<file path="config.mk">
export PLATFORM = asap7
export DESIGN_NAME = receiver
export DESIGN_NICKNAME = d
export VERILOG_FILES = /design/src/rtl/uart_pkg.sv /design/src/rtl/bit_synchronizer.sv /design/src/rtl/receiver.sv
export SDC_FILE = /design/constraint.sdc
export NUM_CORES = 1
export LEC_CHECK = 0
export BUFFER_PORTS_ARGS = -buffer_cell BUFx2_ASAP7_75t_R
export CAP_MARGIN = 5
export CORE_MARGIN = 1
export CORE_UTILIZATION = 65
export CORNER = WC
export DETAILED_ROUTE_END_ITERATION = 6
export MAX_ROUTING_LAYER = M5
export PLACE_DENSITY_LB_ADDON = 0.12
export SETUP_SLACK_MARGIN = 15.0
export SYNTH_ARGS = -nofsm -noshare
export SYNTH_HDL_FRONTEND = slang
export SYNTH_SLANG_ARGS = --single-unit
</file>
<file path="constraint.sdc">
# times in ps, capacitances in fF
create_clock -name clk -period 1042 [get_ports clk]
set_input_delay 104.2 -clock clk [delete_from_list [all_inputs] [get_ports clk]]
set_output_delay 104.2 -clock clk [all_outputs]
set_load 5 [all_outputs]
</file>
<file path="src/rtl/uart_pkg.sv">
// Shared definitions for the UART receive path.
//   state_t          receiver FSM state encoding (3 bits)
//   clocks_per_bit() clk cycles per serial bit (integer division)
//   majority3()      2-of-3 vote used when RECEIVER_MAJORITY_VOTE_EN is defined
package uart_pkg;

    typedef enum logic [2:0] {
        STATE_IDLE,
        STATE_START,
        STATE_DATA,
        STATE_STOP,
        STATE_WRITE,
        STATE_BREAK
    } state_t;

    function automatic int unsigned clocks_per_bit(input int unsigned freq,
                                                   input int unsigned baud);
        return freq / baud;
    endfunction

    function automatic logic majority3(input logic a, input logic b, input logic c);
        return (a & b) | (a & c) | (b & c);
    endfunction

endpackage

</file>
<file path="src/rtl/bit_synchronizer.sv">
// Two-flop synchronizer for a single asynchronous bit.
//   clk      destination clock
//   rst_n    asynchronous active-low reset; both flops load ResetValue
//   d_i      asynchronous input
//   q_o      synchronized output (two clk edges of latency)
module bit_synchronizer #(
    parameter logic ResetValue = 1'b1
) (
    input  logic clk,
    input  logic rst_n,
    input  logic d_i,
    output logic q_o
);

    logic meta_q;
    logic sync_q;

    always_ff @(posedge clk or negedge rst_n) begin
        if (!rst_n) begin
            meta_q <= ResetValue;
            sync_q <= ResetValue;
        end else begin
            meta_q <= d_i;
            sync_q <= meta_q;
        end
    end

    assign q_o = sync_q;

endmodule

</file>
<file path="src/rtl/receiver.sv">
// UART receive engine: recovers start/WORD_WIDTH data (LSB first)/stop frames
// from rxd and pushes each good word to a FIFO with a one-cycle write strobe.
//   clk, rst_n     clock and asynchronous active-low reset
//   rxd            asynchronous serial line, idles high
//   full           downstream FIFO full, looked at only at the stop-bit decision
//   dout           received word, valid while we=1, held between strobes
//   we             one-cycle FIFO write strobe
//   busy           high whenever the FSM is not idle
//   framing_error  one-cycle pulse when the stop bit reads 0
//   overrun        one-cycle pulse when a good word is dropped because full=1
// Build option RECEIVER_MAJORITY_VOTE_EN: each bit decision is a 2-of-3 vote
// over target-1/target/target+1, decided one cycle later.
module receiver
    import uart_pkg::*;
#(
    parameter int unsigned CLOCK_FREQUENCY = 32'd100_000_000,
    parameter int unsigned BAUD_RATE       = 32'd230400,
    parameter int unsigned WORD_WIDTH      = 32'd8
) (
    input  logic                  clk,
    input  logic                  rst_n,
    input  logic                  rxd,
    input  logic                  full,
    output logic [WORD_WIDTH-1:0] dout,
    output logic                  we,
    output logic                  busy,
    output logic                  framing_error,
    output logic                  overrun
);

    localparam int unsigned CLOCKS_PER_BIT = clocks_per_bit(CLOCK_FREQUENCY, BAUD_RATE);
    localparam int unsigned HALF_BIT       = CLOCKS_PER_BIT / 2;
    localparam int unsigned BitCntW        = $clog2(WORD_WIDTH + 1);

    localparam logic [31:0]        HalfTarget = 32'(HALF_BIT);
    localparam logic [31:0]        BitTarget  = 32'(CLOCKS_PER_BIT - 1);
    localparam logic [BitCntW-1:0] LastBit    = BitCntW'(WORD_WIDTH - 1);

`ifdef RECEIVER_MAJORITY_VOTE_EN
    // Decide one cycle late and reload to 1 so the bit period stays CLOCKS_PER_BIT.
    localparam logic [31:0] DecOffset = 32'd1;
    localparam logic [31:0] CntReload = 32'd1;
`else
    localparam logic [31:0] DecOffset = 32'd0;
    localparam logic [31:0] CntReload = 32'd0;
`endif

    logic rx_s;

    bit_synchronizer #(
        .ResetValue (1'b1)
    ) u_rx_sync (
        .clk   (clk),
        .rst_n (rst_n),
        .d_i   (rxd),
        .q_o   (rx_s)
    );

    state_t                 state_q, state_d;
    logic [31:0]            cnt_q, cnt_d;
    logic [WORD_WIDTH-1:0]  shift_q, shift_d;
    logic [WORD_WIDTH-1:0]  dout_q, dout_d;
    logic [BitCntW-1:0]     bit_cnt_q, bit_cnt_d;
    logic                   fe_q, fe_d;
    logic                   ov_q, ov_d;

    logic [31:0] target;
    logic        decide;
    logic        sample_bit;

    assign target = (state_q == STATE_START) ? HalfTarget : BitTarget;
    assign decide = (cnt_q == target + DecOffset);

`ifdef RECEIVER_MAJORITY_VOTE_EN
    // vote_q[1] holds the target-1 sample, vote_q[0] the target sample.
    logic [1:0] vote_q;

    always_ff @(posedge clk or negedge rst_n) begin
        if (!rst_n) begin
            vote_q <= 2'b11;
        end else begin
            if (cnt_q == target - 32'd1) vote_q[1] <= rx_s;
            if (cnt_q == target)         vote_q[0] <= rx_s;
        end
    end

    assign sample_bit = majority3(vote_q[1], vote_q[0], rx_s);
`else
    assign sample_bit = rx_s;
`endif

    always_comb begin
        state_d   = state_q;
        cnt_d     = cnt_q + 32'd1;
        shift_d   = shift_q;
        dout_d    = dout_q;
        bit_cnt_d = bit_cnt_q;
        fe_d      = 1'b0;
        ov_d      = 1'b0;

        unique case (state_q)
            STATE_IDLE: begin
                cnt_d = 32'd0;
                if (!rx_s) state_d = STATE_START;
            end
            STATE_START: begin
                if (decide) begin
                    cnt_d = CntReload;
                    if (!sample_bit) begin
                        state_d   = STATE_DATA;
                        bit_cnt_d = '0;
                    end else begin
                        // False start: drop back silently.
                        state_d = STATE_IDLE;
                        cnt_d   = 32'd0;
                    end
                end
            end
            STATE_DATA: begin
                if (decide) begin
                    cnt_d   = CntReload;
                    shift_d = {sample_bit, shift_q[WORD_WIDTH-1:1]};
                    if (bit_cnt_q == LastBit) begin
                        state_d = STATE_STOP;
                    end else begin
                        bit_cnt_d = bit_cnt_q + 1'b1;
                    end
                end
            end
            STATE_STOP: begin
                if (decide) begin
                    cnt_d = 32'd0;
                    if (!sample_bit) begin
                        fe_d    = 1'b1;
                        state_d = STATE_BREAK;
                    end else if (full) begin
                        ov_d    = 1'b1;
                        state_d = STATE_IDLE;
                    end else begin
                        dout_d  = shift_q;
                        state_d = STATE_WRITE;
                    end
                end
            end
            STATE_WRITE: begin
                cnt_d   = 32'd0;
                state_d = STATE_IDLE;
            end
            STATE_BREAK: begin
                // Hold here until the line is released so a stuck-low line
                // cannot be read as an endless stream of frames.
                cnt_d = 32'd0;
                if (rx_s) state_d = STATE_IDLE;
            end
            default: begin
                cnt_d   = 32'd0;
                state_d = STATE_IDLE;
            end
        endcase
    end

    always_ff @(posedge clk or negedge rst_n) begin
        if (!rst_n) begin
            state_q   <= STATE_IDLE;
            cnt_q     <= 32'd0;
            shift_q   <= '0;
            dout_q    <= '0;
            bit_cnt_q <= '0;
            fe_q      <= 1'b0;
            ov_q      <= 1'b0;
        end else begin
            state_q   <= state_d;
            cnt_q     <= cnt_d;
            shift_q   <= shift_d;
            dout_q    <= dout_d;
            bit_cnt_q <= bit_cnt_d;
            fe_q      <= fe_d;
            ov_q      <= ov_d;
        end
    end

    assign dout          = dout_q;
    assign we            = (state_q == STATE_WRITE);
    assign busy          = (state_q != STATE_IDLE);
    assign framing_error = fe_q;
    assign overrun       = ov_q;

endmodule

</file>
<file path="asap7_excerpts/config.mk">
# Excerpt of asap7/config.mk
# A value set with ?= is a default, which the design's own settings replace.
export DONT_USE_CELLS          = *x1p*_ASAP7* *xp*_ASAP7*
export DONT_USE_CELLS          += SDF* ICG*
export IO_PLACER_H             ?= M4
export IO_PLACER_V             ?= M5
export PLACE_DENSITY ?= 0.60
export MIN_ROUTING_LAYER       ?= M2
export MIN_CLK_ROUTING_LAYER   ?= M4
export MAX_ROUTING_LAYER       ?= M7
</file>
<file path="asap7_excerpts/tech.lef">
# Excerpt of asap7/lef/asap7_tech_1x_201209.lef
LAYER M2
  TYPE ROUTING ;
  DIRECTION HORIZONTAL ;
  WIDTH 0.018 ;
  PITCH 0.045 0.036 ;
END M2
LAYER M3
  TYPE ROUTING ;
  DIRECTION VERTICAL ;
  PITCH 0.036 ;
  WIDTH 0.018 ;
END M3
LAYER M4
  TYPE ROUTING ;
  DIRECTION HORIZONTAL ;
  PITCH 0.048 ;
  WIDTH 0.024 ;
END M4
LAYER M5
  TYPE ROUTING ;
  DIRECTION VERTICAL ;
  PITCH 0.048 ;
  WIDTH 0.024 ;
END M5
LAYER M6
  TYPE ROUTING ;
  DIRECTION HORIZONTAL ;
  PITCH 0.064 ;
  WIDTH 0.032 ;
END M6
LAYER M7
  TYPE ROUTING ;
  DIRECTION VERTICAL ;
  PITCH 0.064 ;
  WIDTH 0.032 ;
  TYPE ROUTING ;
  DIRECTION VERTICAL ;
END M7
# Excerpt of asap7/lef/asap7sc7p5t_28_R_1x_220121a.lef
SITE asap7sc7p5t
  CLASS CORE ;
  SIZE 0.054 BY 0.270 ;
END asap7sc7p5t
</file>
<file path="asap7_excerpts/setRC.tcl">
# Excerpt of asap7/setRC.tcl
# Resistance in kohm and capacitance in fF, per um of wire. Final timing uses extracted values instead.
set_layer_rc -layer M2 -resistance 4.62311E-02 -capacitance 1.84542E-01
set_layer_rc -layer M3 -resistance 3.63251E-02 -capacitance 1.53955E-01
set_layer_rc -layer M4 -resistance 2.03083E-02 -capacitance 1.89434E-01
set_layer_rc -layer M5 -resistance 1.93005E-02 -capacitance 1.71593E-01
set_layer_rc -layer M6 -resistance 1.18619E-02 -capacitance 1.76146E-01
set_layer_rc -layer M7 -resistance 1.25311E-02 -capacitance 1.47030E-01
set_wire_rc -signal -resistance 3.23151E-02 -capacitance 1.73323E-01
set_wire_rc -clock -resistance 5.13971E-02 -capacitance 1.44549E-01
</file>
<file path="asap7_excerpts/cells.lib">
/* Parts of the Liberty data used for synthesis and timing (excerpt, values as in the source). It
   holds, for a selection of cell families, the type with the most total area after synthesis (run
   1). Some cells of the worst setup path after synthesis (run 1) are included. Delay tables are
   given for some arcs of that path, cut to the rows and columns near its slews and loads. Of an
   arc's conditions, only those that set its delay on the path are kept. All files have the units
   and conditions of the first. Everything else is left out. */
/* asap7/lib/NLDM/asap7sc7p5t_INVBUF_RVT_SS_nldm_220122.lib.gz */
library (asap7sc7p5t_INVBUF_RVT_SS_nldm_211120) {
  delay_model : table_lookup;
  capacitive_load_unit (1,ff);
  leakage_power_unit : "1pW";
  time_unit : "1ps";
  voltage_unit : "1V";
  nom_temperature : 100;
  nom_voltage : 0.63;
  operating_conditions (PVT_0P63V_100C) {
    process : 1;
    temperature : 100;
    voltage : 0.63;
  }
  lu_table_template (delay_template_7x7_x1) {
    variable_1 : input_net_transition;
    variable_2 : total_output_net_capacitance;
  }
  cell (BUFx3_ASAP7_75t_R) {
    area : 0.08748;
    pin (Y) {
      direction : output;
      function : "A";
      timing () {
        related_pin : "A";
        timing_sense : positive_unate;
        timing_type : combinational;
        cell_rise (delay_template_7x7_x1) {
          index_1 ("10, 20");
          index_2 ("1.44, 2.88");
          values ( \
            "23.3848, 27.1437", \
            "27.1431, 30.8771" \
          );
        }
      }
    }
    pin (A) {
      direction : input;
      capacitance : 0.587707;
      rise_capacitance : 0.587656;
      fall_capacitance : 0.587707;
    }
  }
}
/* asap7/lib/NLDM/asap7sc7p5t_OA_RVT_SS_nldm_211120.lib.gz */
library (asap7sc7p5t_OA_RVT_SS_nldm_211120) {
  lu_table_template (delay_template_7x7_x1) {
    variable_1 : input_net_transition;
    variable_2 : total_output_net_capacitance;
  }
  cell (OA211x2_ASAP7_75t_R) {
    area : 0.11664;
    pin (Y) {
      direction : output;
      function : "(A1 * B * C) + (A2 * B * C)";
      timing () {
        related_pin : "B";
        timing_sense : positive_unate;
        timing_type : combinational;
        when : "(A1 * !A2 * C)";
        cell_rise (delay_template_7x7_x1) {
          index_1 ("10, 20, 40, 80");
          index_2 ("1.44, 2.88");
          values ( \
            "40.259, 46.7814", \
            "42.9015, 49.4173", \
            "48.0849, 54.5806", \
            "56.939, 63.5229" \
          );
        }
      }
    }
    pin (A1) {
      direction : input;
      capacitance : 0.452518;
      rise_capacitance : 0.450054;
      fall_capacitance : 0.452518;
    }
    pin (A2) {
      direction : input;
      capacitance : 0.481403;
      rise_capacitance : 0.481403;
      fall_capacitance : 0.480953;
    }
    pin (B) {
      direction : input;
      capacitance : 0.364942;
      rise_capacitance : 0.364942;
      fall_capacitance : 0.359935;
    }
    pin (C) {
      direction : input;
      capacitance : 0.375156;
      rise_capacitance : 0.375156;
      fall_capacitance : 0.368269;
    }
  }
  cell (OA21x2_ASAP7_75t_R) {
    area : 0.10206;
    leakage_power () {
      value : 2495.68;
    }
    pin (Y) {
      direction : output;
      function : "(A1 * B) + (A2 * B)";
    }
    pin (A1) {
      direction : input;
      capacitance : 0.513005;
      rise_capacitance : 0.508331;
      fall_capacitance : 0.513005;
    }
    pin (A2) {
      direction : input;
      capacitance : 0.542924;
      rise_capacitance : 0.542924;
      fall_capacitance : 0.542145;
    }
    pin (B) {
      direction : input;
      capacitance : 0.531608;
      rise_capacitance : 0.531608;
      fall_capacitance : 0.525547;
    }
  }
  cell (OAI21x1_ASAP7_75t_R) {
    area : 0.11664;
    pin (Y) {
      direction : output;
      function : "(!A1 * !A2) + (!B)";
      timing () {
        related_pin : "A2";
        timing_sense : negative_unate;
        timing_type : combinational;
        cell_rise (delay_template_7x7_x1) {
          index_1 ("40, 80, 160");
          index_2 ("0.72, 1.44");
          values ( \
            "23.016, 28.2691", \
            "28.5238, 35.1494", \
            "35.9965, 44.2445" \
          );
        }
      }
    }
    pin (A1) {
      direction : input;
      capacitance : 1.02824;
      rise_capacitance : 1.02824;
      fall_capacitance : 1.01848;
    }
    pin (A2) {
      direction : input;
      capacitance : 0.874367;
      rise_capacitance : 0.874367;
      fall_capacitance : 0.872499;
    }
    pin (B) {
      direction : input;
      capacitance : 1.16756;
      rise_capacitance : 1.16664;
      fall_capacitance : 1.16756;
    }
  }
}
/* asap7/lib/NLDM/asap7sc7p5t_SEQ_RVT_SS_nldm_220123.lib */
library (asap7sc7p5t_SEQ_RVT_SS_nldm_220123) {
  lu_table_template (delay_template_7x7) {
    variable_1 : input_net_transition;
    variable_2 : total_output_net_capacitance;
  }
  cell (DFFASRHQNx1_ASAP7_75t_R) {
    area : 0.37908;
    leakage_power () {
      value : 4004.39;
    }
    pin (QN) {
      direction : output;
      function : "IQN";
      timing () {
        related_pin : "CLK";
        timing_sense : non_unate;
        timing_type : rising_edge;
        cell_fall (delay_template_7x7) {
          index_1 ("5, 10, 20");
          index_2 ("2.88, 5.76");
          values ( \
            "103.894, 124.444", \
            "105.75, 126.286", \
            "109.433, 129.978" \
          );
        }
      }
    }
    pin (CLK) {
      direction : input;
      capacitance : 0.433982;
      rise_capacitance : 0.433982;
      fall_capacitance : 0.433396;
    }
    pin (D) {
      direction : input;
      capacitance : 0.527811;
      rise_capacitance : 0.527811;
      fall_capacitance : 0.521693;
    }
    pin (RESETN) {
      direction : input;
      capacitance : 0.704025;
      rise_capacitance : 0.704025;
      fall_capacitance : 0.701066;
    }
    pin (SETN) {
      direction : input;
      capacitance : 1.02641;
      rise_capacitance : 1.02641;
      fall_capacitance : 1.0259;
    }
    ff (IQN,IQNN) {
      clear : "!SETN";
      clocked_on : "CLK";
      next_state : "!D";
      preset : "!RESETN";
    }
  }
}
/* asap7/lib/NLDM/asap7sc7p5t_SIMPLE_RVT_SS_nldm_211120.lib.gz */
library (asap7sc7p5t_SIMPLE_RVT_SS_nldm_211120) {
  lu_table_template (delay_template_7x7_x1) {
    variable_1 : input_net_transition;
    variable_2 : total_output_net_capacitance;
  }
  cell (AND3x1_ASAP7_75t_R) {
    area : 0.08748;
    leakage_power () {
      value : 1507.8;
    }
    pin (Y) {
      direction : output;
      function : "(A * B * C)";
    }
    pin (A) {
      direction : input;
      capacitance : 0.548668;
      rise_capacitance : 0.547046;
      fall_capacitance : 0.548668;
    }
    pin (B) {
      direction : input;
      capacitance : 0.511133;
      rise_capacitance : 0.511133;
      fall_capacitance : 0.501984;
    }
    pin (C) {
      direction : input;
      capacitance : 0.510343;
      rise_capacitance : 0.510343;
      fall_capacitance : 0.499426;
    }
  }
  cell (NAND2x1_ASAP7_75t_R) {
    area : 0.08748;
    leakage_power () {
      value : 1019.9;
    }
    pin (Y) {
      direction : output;
      function : "(!A) + (!B)";
    }
    pin (A) {
      direction : input;
      capacitance : 0.924899;
      rise_capacitance : 0.924899;
      fall_capacitance : 0.89242;
    }
    pin (B) {
      direction : input;
      capacitance : 0.924444;
      rise_capacitance : 0.924352;
      fall_capacitance : 0.924444;
    }
  }
  cell (OR3x1_ASAP7_75t_R) {
    area : 0.08748;
    pin (Y) {
      direction : output;
      function : "(A) + (B) + (C)";
      timing () {
        related_pin : "C";
        timing_sense : positive_unate;
        timing_type : combinational;
        cell_fall (delay_template_7x7_x1) {
          index_1 ("40, 80");
          index_2 ("0.72, 1.44, 2.88");
          values ( \
            "49.9615, 55.4759, 64.4735", \
            "55.8616, 61.5917, 70.8082" \
          );
        }
      }
    }
    pin (A) {
      direction : input;
      capacitance : 0.549179;
      rise_capacitance : 0.549179;
      fall_capacitance : 0.548439;
    }
    pin (B) {
      direction : input;
      capacitance : 0.510903;
      rise_capacitance : 0.504309;
      fall_capacitance : 0.510903;
    }
    pin (C) {
      direction : input;
      capacitance : 0.511424;
      rise_capacitance : 0.50249;
      fall_capacitance : 0.511424;
    }
  }
  cell (OR4x1_ASAP7_75t_R) {
    area : 0.10206;
    pin (Y) {
      direction : output;
      function : "(A) + (B) + (C) + (D)";
      timing () {
        related_pin : "B";
        timing_sense : positive_unate;
        timing_type : combinational;
        cell_fall (delay_template_7x7_x1) {
          index_1 ("20, 40");
          index_2 ("2.88, 5.76");
          values ( \
            "72.6589, 89.3761", \
            "76.6712, 93.4106" \
          );
        }
      }
      timing () {
        related_pin : "D";
        timing_sense : positive_unate;
        timing_type : combinational;
        cell_fall (delay_template_7x7_x1) {
          index_1 ("40, 80");
          index_2 ("1.44, 2.88, 5.76");
          values ( \
            "69.2171, 79.3043, 96.0238", \
            "74.7798, 84.9038, 101.72" \
          );
        }
      }
    }
    pin (A) {
      direction : input;
      capacitance : 0.553988;
      rise_capacitance : 0.553988;
      fall_capacitance : 0.55117;
    }
    pin (B) {
      direction : input;
      capacitance : 0.50988;
      rise_capacitance : 0.503481;
      fall_capacitance : 0.50988;
    }
    pin (C) {
      direction : input;
      capacitance : 0.505853;
      rise_capacitance : 0.497947;
      fall_capacitance : 0.505853;
    }
    pin (D) {
      direction : input;
      capacitance : 0.524946;
      rise_capacitance : 0.515291;
      fall_capacitance : 0.524946;
    }
  }
}
</file>
# After elaboration in Yosys (flattened, before gate mapping)

Index checks and enable logic that the tools add are counted.

Bits in latches: 0
Input port bits: 4
Memories kept: 0
Word-level logic and storage cells: 60
RAM bits: 0
Output and inout port bits: 12
Bits in read-only memories: 0
Register bits after elaboration: 59

Add/subtract/negate cells: 2
Muxes and demuxes: 25
Shift-type cells: 0
Equality and inequality tests: 15
Bitwise logic cells: 1
$mul: 0
Reduce and logical (&&, ||, !) cells: 8
Divide/modulo/power cells: 0
$lt $le $gt $ge: 0

Operators with widths:

| cell                  | count |
|---|---|
| $mux 32               | 2 |
| $add 32x1->32 const B | 1 |
| $eq 32x9->1           | 1 |
| $mux 3                | 8 |
| $mux 4                | 4 |
| $pmux 3 s5            | 1 |
| $ne 2x2->1 const B    | 7 |
| $mux 9                | 1 |
| $pmux 4 s2            | 1 |
| $mux 1                | 7 |
| $eq 3x2->1 const B    | 2 |
| $eq 3x3->1 const B    | 2 |
| $reduce_and 6->1      | 1 |
| $reduce_and 5->1      | 1 |
| $add 4x1->4 const B   | 1 |
| $eq 4x3->1 const B    | 1 |
| $reduce_and 4->1      | 1 |
| $eq 3x1->1 const B    | 1 |
| $logic_not 3->1       | 1 |
| $reduce_bool 3->1     | 1 |
| $reduce_or 3->1       | 1 |
| $mux 2                | 1 |
| $ne 2x1->1 const B    | 1 |
| $reduce_and 2->1      | 1 |
| other kinds (2)       | 2 |

# Depth between registers and ports, before layout

Gate-level depths: netlist (run 1).

Depth after elaboration: 5
Gate-level depth with buffers: 10
Gate-level depth less buffers: 6

# Hierarchy

A second synthesis (run 1) with hierarchy kept.

Cell total of the unflattened synthesis: 296
Area, all modules: 43.973 µm²

By module, submodules not included:

| module           | instances | cells each | seq. area each (µm²) | area an instance (µm²) |
|---|---|---|---|---|
| receiver         | 1         | 291        | 21.608               | 43.026 |
| bit_synchronizer | 1         | 5          | 0.758                | 0.948 |

# Worst setup path before layout (run 1)

OpenSTA, ideal clock, no wires.

Path kind: flip-flop to flip-flop
From: register cnt_q[0]
To: register cnt_q[28]
Buffers on the path: 1
Data arrival time: 519.8 ps
Required time: 1,009.0 ps
Clock period less this slack: 552.8 ps
Library setup time: 33.0 ps
Stages on the path, launching flop included: 8
Setup slack: 489.2 ps
Cell sequence: DFFASRHQNx1 -> OR5x1 -> OR3x1 -> OR4x1 -> OR4x1 -> OAI21x1 -> OA211x2 -> BUFx3

Cells in the longest elaborated chain, start to end: 3
Elaborated cells on any way between the ends: 4
Those cells by class: 1 x add/sub; 1 x eq/ne; 2 x mux

RTL lines:

| element                                             | line                             | text |
|---|---|---|
| from (decl)                                         | receiver.sv:60                   | `logic [31:0] cnt_q, cnt_d;` |
| from (signal assigned)                              | receiver.sv:173                  | `cnt_q <= cnt_d;` |
| $add 32x1->32 / $eq 32x9->1 (equally long branches) | receiver.sv:94, receiver.sv:72   |  |
| $mux 32 *                                           | receiver.sv:120, receiver.sv:131 |  |
| $mux 32 *                                           | n/a                              |  |
| named net cnt_d[28]                                 | receiver.sv:60                   |  |

Mark *: on every way through the listed nets, which the timed path passes. The rest lies on a longest branch.
A chain may end at the register's enable or synchronous reset.

# Final worst setup path (run 1)

From: register cnt_q[0]
To: register cnt_q[28]

Cells in the longest elaborated chain, start to end: 3
Elaborated cells on any way between the ends: 4
Those cells by class: 1 x add/sub; 1 x eq/ne; 2 x mux

RTL lines:

| element                                             | line |
|---|---|
| $add 32x1->32 / $eq 32x9->1 (equally long branches) | receiver.sv:94, receiver.sv:72 |
| $mux 32 *                                           | receiver.sv:120, receiver.sv:131 |
| $mux 32 *                                           | n/a |

Every way passes the cells marked *; elsewhere a longest branch is shown, timed or not.

# The excerpt's cells in the synthesized netlist (run 1)

Cells by type:

| cell type        | count | total area (µm²) |
|---|---|---|
| DFFASRHQNx1      | 59    | 22.366 |
| NAND2x1          | 48    | 4.199 |
| AND3x1           | 33    | 2.887 |
| OA21x2           | 20    | 2.041 |
| OR3x1            | 19    | 1.662 |
| OAI21x1          | 7     | 0.816 |
| OR4x1            | 6     | 0.612 |
| OA211x2          | 2     | 0.233 |
| BUFx3            | 1     | 0.087 |
| other types (14) | 117   | 9.215 |
| total            | 312   | 44.119 |

# Cell delays on the worst setup path before layout (run 1)

OpenSTA, ideal clock, no wires.

Path kind: flip-flop to flip-flop
Clock arrival at the launching flip-flop: 0.0 ps

Arcs:

| cell type   | timing arc | edges        | input slew (ps) | output load (fF) | cell delay (ps) |
|---|---|---|---|---|---|
| DFFASRHQNx1 | CLK to QN  | rise to fall | 0.0             | 3.46             | 106.2 |
| OR5x1       | E to Y     | fall to fall | 65.6            | 3.98             | 105.2 |
| OR3x1       | C to Y     | fall to fall | 59.6            | 1.02             | 55.2 |
| OR4x1       | B to Y     | fall to fall | 22.5            | 4.42             | 82.1 |
| OR4x1       | D to Y     | fall to fall | 59.1            | 3.13             | 83.4 |
| OAI21x1     | A2 to Y    | fall to rise | 47.3            | 0.36             | 21.3 |
| OA211x2     | B to Y     | rise to rise | 32.9            | 0.59             | 42.4 |
| BUFx3       | A to Y     | rise to rise | 17.9            | 0.53             | 24.0 |

Data arrival time: 519.8 ps
Required time: 1,009.0 ps
Setup slack: 489.2 ps

==> results.md, run 1 <==
* Status: finished clean
* Die X at between 10 and 15 um
* Syn Area/Cell at 0.141 um2
* GP Congestion at between 0.6 and 0.7
* Number of max-cap violations at 0
* Core area at between 60 and 70 um2
* Initial core utilization at 0.664
* Max Clock Skew at 7.88 ps
* Crit path time final at between 600 and 700 ps
* Share of layout cells above drive strength 1 at 0.192
* Final TNS setup at 0 ps
* All-layer global routing usage at 0.114
* Via-to-Cell Ratio at 6.53
* Fraction of registers with async set or reset after synthesis at 1.00
* Commonest non-fill, non-tap cells in the layout: DFFASRHQNx1, TIEHIx1, NAND2x1
* Cells on worst reg2reg path at 6
* Worst-Skew Late Latency at 92 ps
* Vias in the first global route at 2613
* Worst Path Max Fanout at 11
* Detail Route Antenna Nets at 0
* WHS Path Cells at 2
* I/O Pins at 16
* Register Area at between 20 and 25 um2
* Power density over the cells at 1420 nW/um2
* Max Slew Vio Count at 0
* Part of the cycle the worst path needs at 0.589
* Post-Syn Area at ~44 um2
* P_leak at between 500 and 600 nW
* Grt ovf at 0
* Sw Share at 0.298
* Critical path endpoint category: flip-flop
* Die height at ~10 um
* Clock power share at 0.480
* Hold Fails Final Rpt at 0
* Worst Tran Pin Value at 257 ps
* Crit start category: flip-flop
* TritonCTS Buffers at 9
* Area of the multi-input gates at 18.9 um2
* Worst EP arrival at between 600 and 700 ps
* Post-cts resize count at 0
* Internal power at 0.0000492 W
* Main synth FF type: DFFASRHQNx1
* Total number of H-tree levels at 3
* Largest net degree at the start of global routing at 60
* Final Instance Area at roughly 50 um2
* Row cnt at 30
* First DRT Iteration DRCs at 71
* Global-route wire length before repair at between 1 and 1.5 mm
* Cells after Synth at roughly 310
* Ant diodes at 0
* Placed Instance Area at ~48 um2
* Comb power frac at 0.068
* Unrepaired setup endpoints after global routing: no
* Layout overhead on the synthesized area at 13.2%
* Final setup vio count at 0
* Fin nets at a little under 400
* Register area share after synthesis at 0.507
* Slew headroom at 0.198
* Average wire per standard cell at roughly 1.5 um
* Clk slew on worst S/H paths at between 40 and 50 ps
* Register bit total from synthesis at 59
* Fillers at between 300 and 400
* Sw Pwr at between 0.00002 and 0.000025 W
* Reg power frac at 0.452
* Yosys warns at 1
* Total die area at 105 um2
* Sinks on Clock Net at 59
* DR pass1 iterations at 4
* Via count at about 3000
* Max frequency at 1.63 GHz
* CTS tree: built
* CTS Root Cell: BUFx2
* Buffers on Ports at 15
* DRC viols at 0
* Setup Crit Path Kind: flip-flop to flip-flop
* HPWL Detailed at between 400 and 500 um
* Unique masters post-synth at 23
* Worst hold path type: input pin to flip-flop
* Critical path required time at approximately 1100 ps
* Layout Utilization at 0.751
* CTS max path bufs at 2
* Max VDD drop at roughly 0.43 mV
* Routed WL at 673 um
sequential cells by signal (all words and copies together), names as in the netlist:
| register | flops |
|---|---|
| cnt_q | 32 |
| dout | 8 |
| shift_q | 8 |
| bit_cnt_q | 4 |
| state_q | 3 |
| framing_error | 1 |
| overrun | 1 |
| u_rx_sync.meta_q | 1 |
| u_rx_sync.q_o | 1 |
cell type report:
cell class | instances | share of cell area
sequential | 59 | 0.448
multi-input combinational | 198 | 0.379
tie | 59 | 0.0517
inverter | 40 | 0.0350
tap | 60 | 0.0350
clock buffer | 13 | 0.0263
timing repair buffer | 16 | 0.0236
clock inverter | 1 | 0.00146
power groups by stage:
stage | logic, W | clock network (W) | registers (W)
floorplan | 0.00000314 | 0 | 0.0000330
global placement | 0.00000473 | 0 | 0.0000331
detailed placement | 0.00000475 | 0 | 0.0000331
CTS | 0.00000475 | 0.0000343 | 0.0000321
global route | 0.00000519 | 0.0000360 | 0.0000321
finish | 0.00000483 | 0.0000340 | 0.0000321
cell usage after synthesis, drive strengths merged, types with 7 or more instances:
| library cell | n | area [um2] |
|---|---|---|
| OAI21 | 7 | 0.816 |
| NAND2 | 48 | 4.20 |
| OR2 | 12 | 1.05 |
| DFFASRHQN | 59 | 22.4 |
| OA21 | 20 | 2.04 |
| AND2 | 7 | 0.612 |
| AND3 | 33 | 2.89 |
| AO21 | 8 | 0.700 |
| BUF | 14 | 1.04 |
| INV | 40 | 1.75 |
| OR3 | 19 | 1.66 |
| AND4 | 13 | 1.33 |
path summary, 6_finish.rpt:
check	from	end	slack [ps]
setup / recovery	cnt_q[0]	cnt_q[28]	428
hold / removal	rxd	u_rx_sync.meta_q	32
setup reg to reg	cnt_q[0]	cnt_q[28]	428
hold reg to reg	u_rx_sync.meta_q	u_rx_sync.q_o	62
max in group asynchronous	rst_n	u_rx_sync.q_o	876
min in group asynchronous	rst_n	state_q[1]	54
per-layer routing:
metal | up-vias | GRT usage | wire, um
M4 | 22 | 0.0256 | 65
M3 | 157 | 0.166 | 336
M1 | 1130 | - | -
M7 | - | - | 0
M5 | 0 | 0.0371 | 18
M6 | 0 | - | 0
M2 | 1604 | 0.204 | 253
stage by stage:
step	std cells	power, W	hold slack [ps]	setup slack (ps)
6_report	446	0.0000709	31.8	428
5_1_grt	446	0.0000733	22.1	414
4_1_cts	445	0.0000711	3.24	436
3_5_place_dp	431	0.0000378	68.6	442
3_3_place_gp	431	0.0000378	67.3	451
2_1_floorplan	370	0.0000362	61.4	489
cells by family after synthesis:
kind of cell	share of synthesized area
and+or+nand+nor	0.313
DFF	0.507
buffers and inverters	0.0631
AOI/OAI and AO/OA	0.105
xor gates and xnor gates	0.0109
other	0.000991
critical path, cell delays in order (launching register included):
cell	delay (ps)
DFFASRHQNx1	126
OR5x1	111
OR3x1	92
OR4x1	100
OR4x1	88
OAI21x1	23
OA211x2	43
repair_timing:
action / CTS / global route
setup buffers: 0 / 0
hold buffers: 0 / 1
endpoints found under the hold margin: 0 / 1
endpoints found under the setup margin: 0 / 0
(Power assumes the default switching activity.)
==> run 2: changes to the inputs <==
- CORE_UTILIZATION: 65 -> 61
- clock period: 1042 -> 580 ps (I/O delays scaled with it)
==> results.md, run 2 (synthesis gave the netlist of run 1 again) <==
* Slew headroom at 0.368 (was 0.198)
* Share of layout cells above drive strength 1 at 0.232 (was 0.192)
* WHS at 4.38 ps (was 31.8 ps)
* Slowest Stage Delay on Critical Path at 128 ps (was 126 ps)
* Part of the cycle the worst path needs at 0.930 (was 0.589)
* First DRT Iteration DRCs at 100 (was 71)
* Max Slew Vio Count at 0 (unchanged)
* DR pass1 iterations at 4 (unchanged)
* Core area at 71.0 um2 (was 66.5 um2)
* Initial core utilization at 0.622 (was 0.664)
* Routed wl M3 at 380 um (was 336 um)
* Via count at 2967 (was 2913)
* Worst Tran Pin Value at 202 ps (was 257 ps)
* Setup Crit Path Kind: flip-flop to flip-flop (unchanged)
* Clock power share at 0.481 (was 0.480)
* Sinks on Clock Net at 59 (unchanged)
* Max Clock Skew at 9.61 ps (was 7.88 ps)
* Final setup vio count at 0 (unchanged)
* Buffers on Ports at 15 (unchanged)
* Number of max-cap violations at 0 (unchanged)
* Reg power frac at 0.450 (was 0.452)
* CTS Root Cell: BUFx2 (unchanged)
* Sw Pwr at 0.0000385 W (was 0.0000211 W)
* Sw Share at 0.302 (was 0.298)
* Comb power frac at 0.070 (was 0.068)
* Clk slew on worst S/H paths at 46 ps (was 44 ps)
* Max FFs per register at 32 (unchanged)
* P_leak at 550 nW (was 521 nW)
* Slowest cell on crit path: DFFASRHQNx1 (unchanged)
* GP Congestion at 0.577 (was 0.618)
* Buf/Inv on CP at 0 (unchanged)
* Critical path endpoint category: flip-flop (unchanged)
* Routed WL at 717 um (was 673 um)
* Via-to-Cell Ratio at 6.34 (was 6.53)
* Detail Route Antenna Nets at 0 (unchanged)
* Status: finished clean (unchanged)
* Crit path max-delay family: simple AND/OR/NAND/NOR gates (unchanged)
* Max VDD drop at 0.714 mV (was 0.430 mV)
* M2 Routed Length at 264 um (was 253 um)
* Global-route wire length before repair at 1.23 mm (was 1.15 mm)
* TritonCTS Buffers at 9 (unchanged)
* Final TNS setup at 0 ps (unchanged)
* Total number of H-tree levels at 3 (unchanged)
* Postcts setup bufs at 0 (unchanged)
* I/O Pins at 16 (unchanged)
* Critical path required time at 645 ps (was 1107 ps)
* Internal power at 0.0000887 W (was 0.0000492 W)
* Unrepaired setup endpoints after global routing: no (unchanged)
* Grt ovf at 0 (unchanged)
* Crit start category: flip-flop (unchanged)
* Crit path time final at 539 ps (was 614 ps)
* CTS tree: built (unchanged)
* Commonest non-fill, non-tap cells in the layout: DFFASRHQNx1, TIEHIx1, NAND2x1 (unchanged)
* Critical path, cell by cell: OR3x1, OR4x1, OR4x1, OR4x1, OAI21x1, OA211x2 (was OR5x1, OR3x1, OR4x1, OR4x1, OAI21x1, OA211x2)
* Largest net degree at the start of global routing at 39 (was 60)
* Max frequency at 1.85 GHz (was 1.63 GHz)
* Worst hold path type: input pin to asynchronous set/reset pin (was input pin to flip-flop)
* Average wire per standard cell at 1.53 um (was 1.51 um)
* CTS max path bufs at 2 (unchanged)
* Worst EP arrival at 604 ps (was 679 ps)
* Hold Fails Final Rpt at 0 (unchanged)
* Fillers at 388 (was 363)
* Routed length on M4 at 54 um (was 65 um)
* Most flops, register: cnt_q (unchanged)
* Fin nets at 407 (was 387)
* Power density over the cells at 2480 nW/um2 (was 1420 nW/um2)
* Total die area at 110 um2 (was 105 um2)
* Layout overhead on the synthesized area at 16.6% (was 13.2%)
* Vias in the first global route at 2767 (was 2613)
* Worst-Skew Late Latency at 92 ps (about the same)
* Critical path's most frequent cell: OR4x1 (unchanged)
* HPWL Detailed at 516 um (was 476 um)
* Row cnt at 31 (was 30)
* Worst Path Max Fanout at 7 (was 11)
* DRC viols at 0 (unchanged)
* Die X at 10.5 um (was 10.2 um)
* All-layer global routing usage at 0.110 (was 0.114)
* Die height at 10.5 um (was 10.2 um)
* Ant diodes at 0 (unchanged)
==> run 2: changes by cell type in the layout (fill, tap and decap cells not counted) <==
cell,delta
BUFx2,+20
==> run 2: area by class of cell <==
| type | count | area [um2] | share of cell area |
|---|---|---|---|
| timing repair buffer | 36 | 2.64 | 0.0513 |
| clock inverter | 1 | 0.0729 | 0.00142 |
| tie | 59 | 2.58 | 0.0502 |
| clock buffer | 13 | 1.31 | 0.0255 |
| tap | 62 | 1.81 | 0.0351 |
| inverter | 40 | 1.75 | 0.0340 |
| sequential | 59 | 22.4 | 0.435 |
| multi-input combinational | 198 | 18.9 | 0.368 |
==> run 2: timing repair <==
| action | CTS | global route |
|---|---|---|
| hold endpoints to repair | 37 | 0 |
| resized for setup | 0 | 0 |
| hold buffers | 4 | 0 |
==> run 2: metal layers <==
| layer | global-route usage | up-vias | part of all wire |
|---|---|---|---|
| M7 | - | - | 0 |
| M6 | - | 0 | 0 |
| M5 | 0.0294 | 0 | 0.025 |
| M4 | 0.0176 | 17 | 0.075 |
| M3 | 0.177 | 163 | 0.53 |
| M2 | 0.189 | 1617 | 0.37 |
| M1 | - | 1170 | - |
==> run 2: worst reg2reg max path, stage delays in order, from the launching register on <==
cell,delay (ps)
DFFASRHQNx1,128
OR3x1,64
OR4x1,78
OR4x1,92
OR4x1,87
OAI21x1,24
OA211x2,42
==> run 2: power by group through the flow <==
| stage | sequential (W) | combinational (W) | clock (W) |
|---|---|---|---|
| finish | 0.0000575 | 0.00000889 | 0.0000614 |
| global route | 0.0000575 | 0.00000950 | 0.0000648 |
| CTS | 0.0000575 | 0.00000881 | 0.0000618 |
| detailed placement | 0.0000593 | 0.00000845 | 0 |
| global placement | 0.0000593 | 0.00000840 | 0 |
| floorplan | 0.0000592 | 0.00000533 | 0 |
==> run 2: final timing paths <==
path	depth (start not counted)	end	slack, ps	from
worst max-delay path	6	cnt_q[28]	41	cnt_q[11]
worst min-delay path	2	bit_cnt_q[1]	4	rst_n
worst max register to register	6	cnt_q[28]	41	cnt_q[11]
worst min register to register	1	u_rx_sync.q_o	69	u_rx_sync.meta_q
max in group asynchronous	3	shift_q[5]	401	rst_n
min in group clk	3	u_rx_sync.meta_q	12	rxd
==> run 2: per-stage QoR <==
stage          cells   util  setup WS (ps)   power, W  cell area, um2
3_5_place_dp     450  0.701           45.7  0.0000678            49.8
2_1_floorplan    370      -           27.2  0.0000646            46.7
5_1_grt          468  0.725           27.3   0.000132            51.5
3_3_place_gp     450  0.701           55.4  0.0000677            49.8
4_1_cts          468  0.725           43.1   0.000128            51.5
6_report         468  0.725           40.9   0.000128            51.5
==> run 3: changes to the inputs <==
- CTS_CLUSTER_SIZE: default -> 30
- clock period: 580 -> 540 ps (I/O delays scaled with it)
==> results.md, run 3 (synthesis gave the netlist of run 1 again) <==
* Status: finished clean (unchanged)
* Crit path time final at 511 ps (was 539 ps)
* Via-to-Cell Ratio at 6.34 (about the same)
* Slew headroom at 0.355 (was 0.368)
* Reg power frac at 0.427 (was 0.450)
* WHS at 9.41 ps (was 4.38 ps)
* Total die area at 110 um2 (unchanged)
* CTS max path bufs at 2 (unchanged)
* Initial core utilization at 0.622 (unchanged)
* Worst hold path type: input pin to asynchronous set/reset pin (unchanged)
* Largest net degree at the start of global routing at 46 (was 39)
* Worst Tran Pin Value at 206 ps (was 202 ps)
* Critical path endpoint category: flip-flop (unchanged)
* Critical path required time at 606 ps (was 645 ps)
* Max FFs per register at 32 (unchanged)
* Sw Share at 0.290 (was 0.302)
* Vias in the first global route at 2883 (was 2767)
* GP Congestion at 0.570 (was 0.577)
* I/O Pins at 16 (unchanged)
* Most flops, register: cnt_q (unchanged)
* Worst-Skew Late Latency at 92 ps (about the same)
* Hold_buf cts at 4 (unchanged)
* Worst EP arrival at 576 ps (was 604 ps)
* First DRT Iteration DRCs at 85 (was 100)
* Internal power at 0.000102 W (was 0.0000887 W)
* Inst Count DP at 456 (was 450)
* Worst Path Max Fanout at 6 (was 7)
* Power density over the cells at 2770 nW/um2 (was 2480 nW/um2)
* Ant diodes at 0 (unchanged)
* Die X at 10.5 um (unchanged)
* P_leak at 566 nW (was 550 nW)
* Reg-to-reg setup timing slack at 29 ps (was 41 ps)
* Row cnt at 31 (unchanged)
* Clk slew on worst S/H paths at 43 ps (was 46 ps)
* Crit start category: flip-flop (unchanged)
* Final Instance Area at 52.1 um2 (was 51.5 um2)
* Post-cts resize count at 0 (unchanged)
* Sinks on Clock Net at 59 (unchanged)
* Postcts setup bufs at 0 (unchanged)
* FF-to-FF Start: cnt_q[11] (unchanged)
* Die height at 10.5 um (unchanged)
* Max Slew Vio Count at 0 (unchanged)
* Core area at 71.0 um2 (unchanged)
* Detail Route Antenna Nets at 0 (unchanged)
* Share of layout cells above drive strength 1 at 0.245 (was 0.232)
* Clock power share at 0.507 (was 0.481)
* Total number of H-tree levels at 3 (unchanged)
* Number of max-cap violations at 0 (unchanged)
* Hold Fails Final Rpt at 0 (unchanged)
* Max frequency at 1.96 GHz (was 1.85 GHz)
* Max Clock Skew at 8.36 ps (was 9.61 ps)
* Layout Utilization at 0.735 (was 0.725)
* Grt ovf at 0 (unchanged)
* Buffers on Ports at 15 (unchanged)
* All-layer global routing usage at 0.115 (was 0.110)
* Post-route insts no fill at 475 (was 468)
* Via count at 3010 (was 2967)
* CTS Root Cell: BUFx2 (unchanged)
* Commonest non-fill, non-tap cells in the layout: DFFASRHQNx1, TIEHIx1, BUFx2 (was DFFASRHQNx1, TIEHIx1, NAND2x1)
* Comb power frac at 0.066 (was 0.070)
* Average wire per standard cell at 1.54 um (was 1.53 um)
* Max VDD drop at 0.876 mV (was 0.714 mV)
* Final setup vio count at 0 (unchanged)
* Sw Pwr at 0.0000419 W (was 0.0000385 W)
* Fin nets at 413 (was 407)
* CTS tree: built (unchanged)
* HPWL Detailed at 531 um (was 516 um)
* Unrepaired setup endpoints after global routing: no (unchanged)
* Global-route wire length before repair at 1.26 mm (was 1.23 mm)
* Placed Instance Area at 50.2 um2 (was 49.8 um2)
* Cells on worst reg2reg path at 6 (unchanged)
* TritonCTS Buffers at 9 (unchanged)
* Layout overhead on the synthesized area at 18.1% (was 16.6%)
* DRC viols at 0 (unchanged)
* Routed WL at 733 um (was 717 um)
* DR pass1 iterations at 4 (unchanged)
* Part of the cycle the worst path needs at 0.945 (was 0.930)
* Setup Crit Path Kind: flip-flop to flip-flop (unchanged)
* Reg-to-Reg End: cnt_q[28] (unchanged)
[run 3: critical path, cell delays in order (launching register included)]
cell and delay (ps):
DFFASRHQNx1 125, OR3x1 62, OR4x1 66, OR4x1 81, OR4x1 85, OAI21x1 25
OA211x2 42
[run 3: how the worst max path moves through the flow]
stage	slack [ps]	cells past startpoint	start	endpoint
finish	29	6	cnt_q[11]	cnt_q[28]
global route	16	6	cnt_q[11]	cnt_q[28]
CTS	31	6	cnt_q[11]	cnt_q[28]
detailed placement	35	6	cnt_q[11]	cnt_q[28]
global placement	44	6	cnt_q[11]	cnt_q[28]
floorplan	-7	7	cnt_q[0]	cnt_q[28]
[run 3: power by group through the flow]
| stage | clock network [W] | logic, W | registers, W |
|---|---|---|---|
| after detailed placement | 0 | 0.00000900 | 0.0000637 |
| after global placement | 0 | 0.00000894 | 0.0000637 |
| after CTS | 0.0000735 | 0.00000941 | 0.0000618 |
| after floorplan | 0 | 0.00000570 | 0.0000636 |
| final | 0.0000733 | 0.00000952 | 0.0000618 |
| after global routing | 0.0000773 | 0.0000101 | 0.0000618 |
[run 3: per-stage QoR]
step,TNS [ps],power (W),setup slack (ps)
5_1_grt,0,0.000149,16.4
3_5_place_dp,0,0.0000727,34.7
3_3_place_gp,0,0.0000727,43.7
2_1_floorplan,-7.22,0.0000693,-7.22
6_report,0,0.000145,29.4
4_1_cts,0,0.000145,30.5
[run 3: layout make-up]
type                            count  area (um2)
Sequential cell                    59        22.4
Fill cell                         348        18.8
Tap cell                           62        1.81
Inverter                           40        1.75
Tie cell                           59        2.58
Timing Repair Buffer               42        3.11
Multi-Input combinational cell    198        18.9
Clock buffer                       15        1.59
[run 3: per-layer routing]
layer,track usage,up-vias,wire (um)
M7,-,-,0
M6,-,0,0
M5,0.0241,0,17
M4,0.0320,14,51
M3,0.187,136,387
M2,0.185,1677,277
M1,-,1183,-
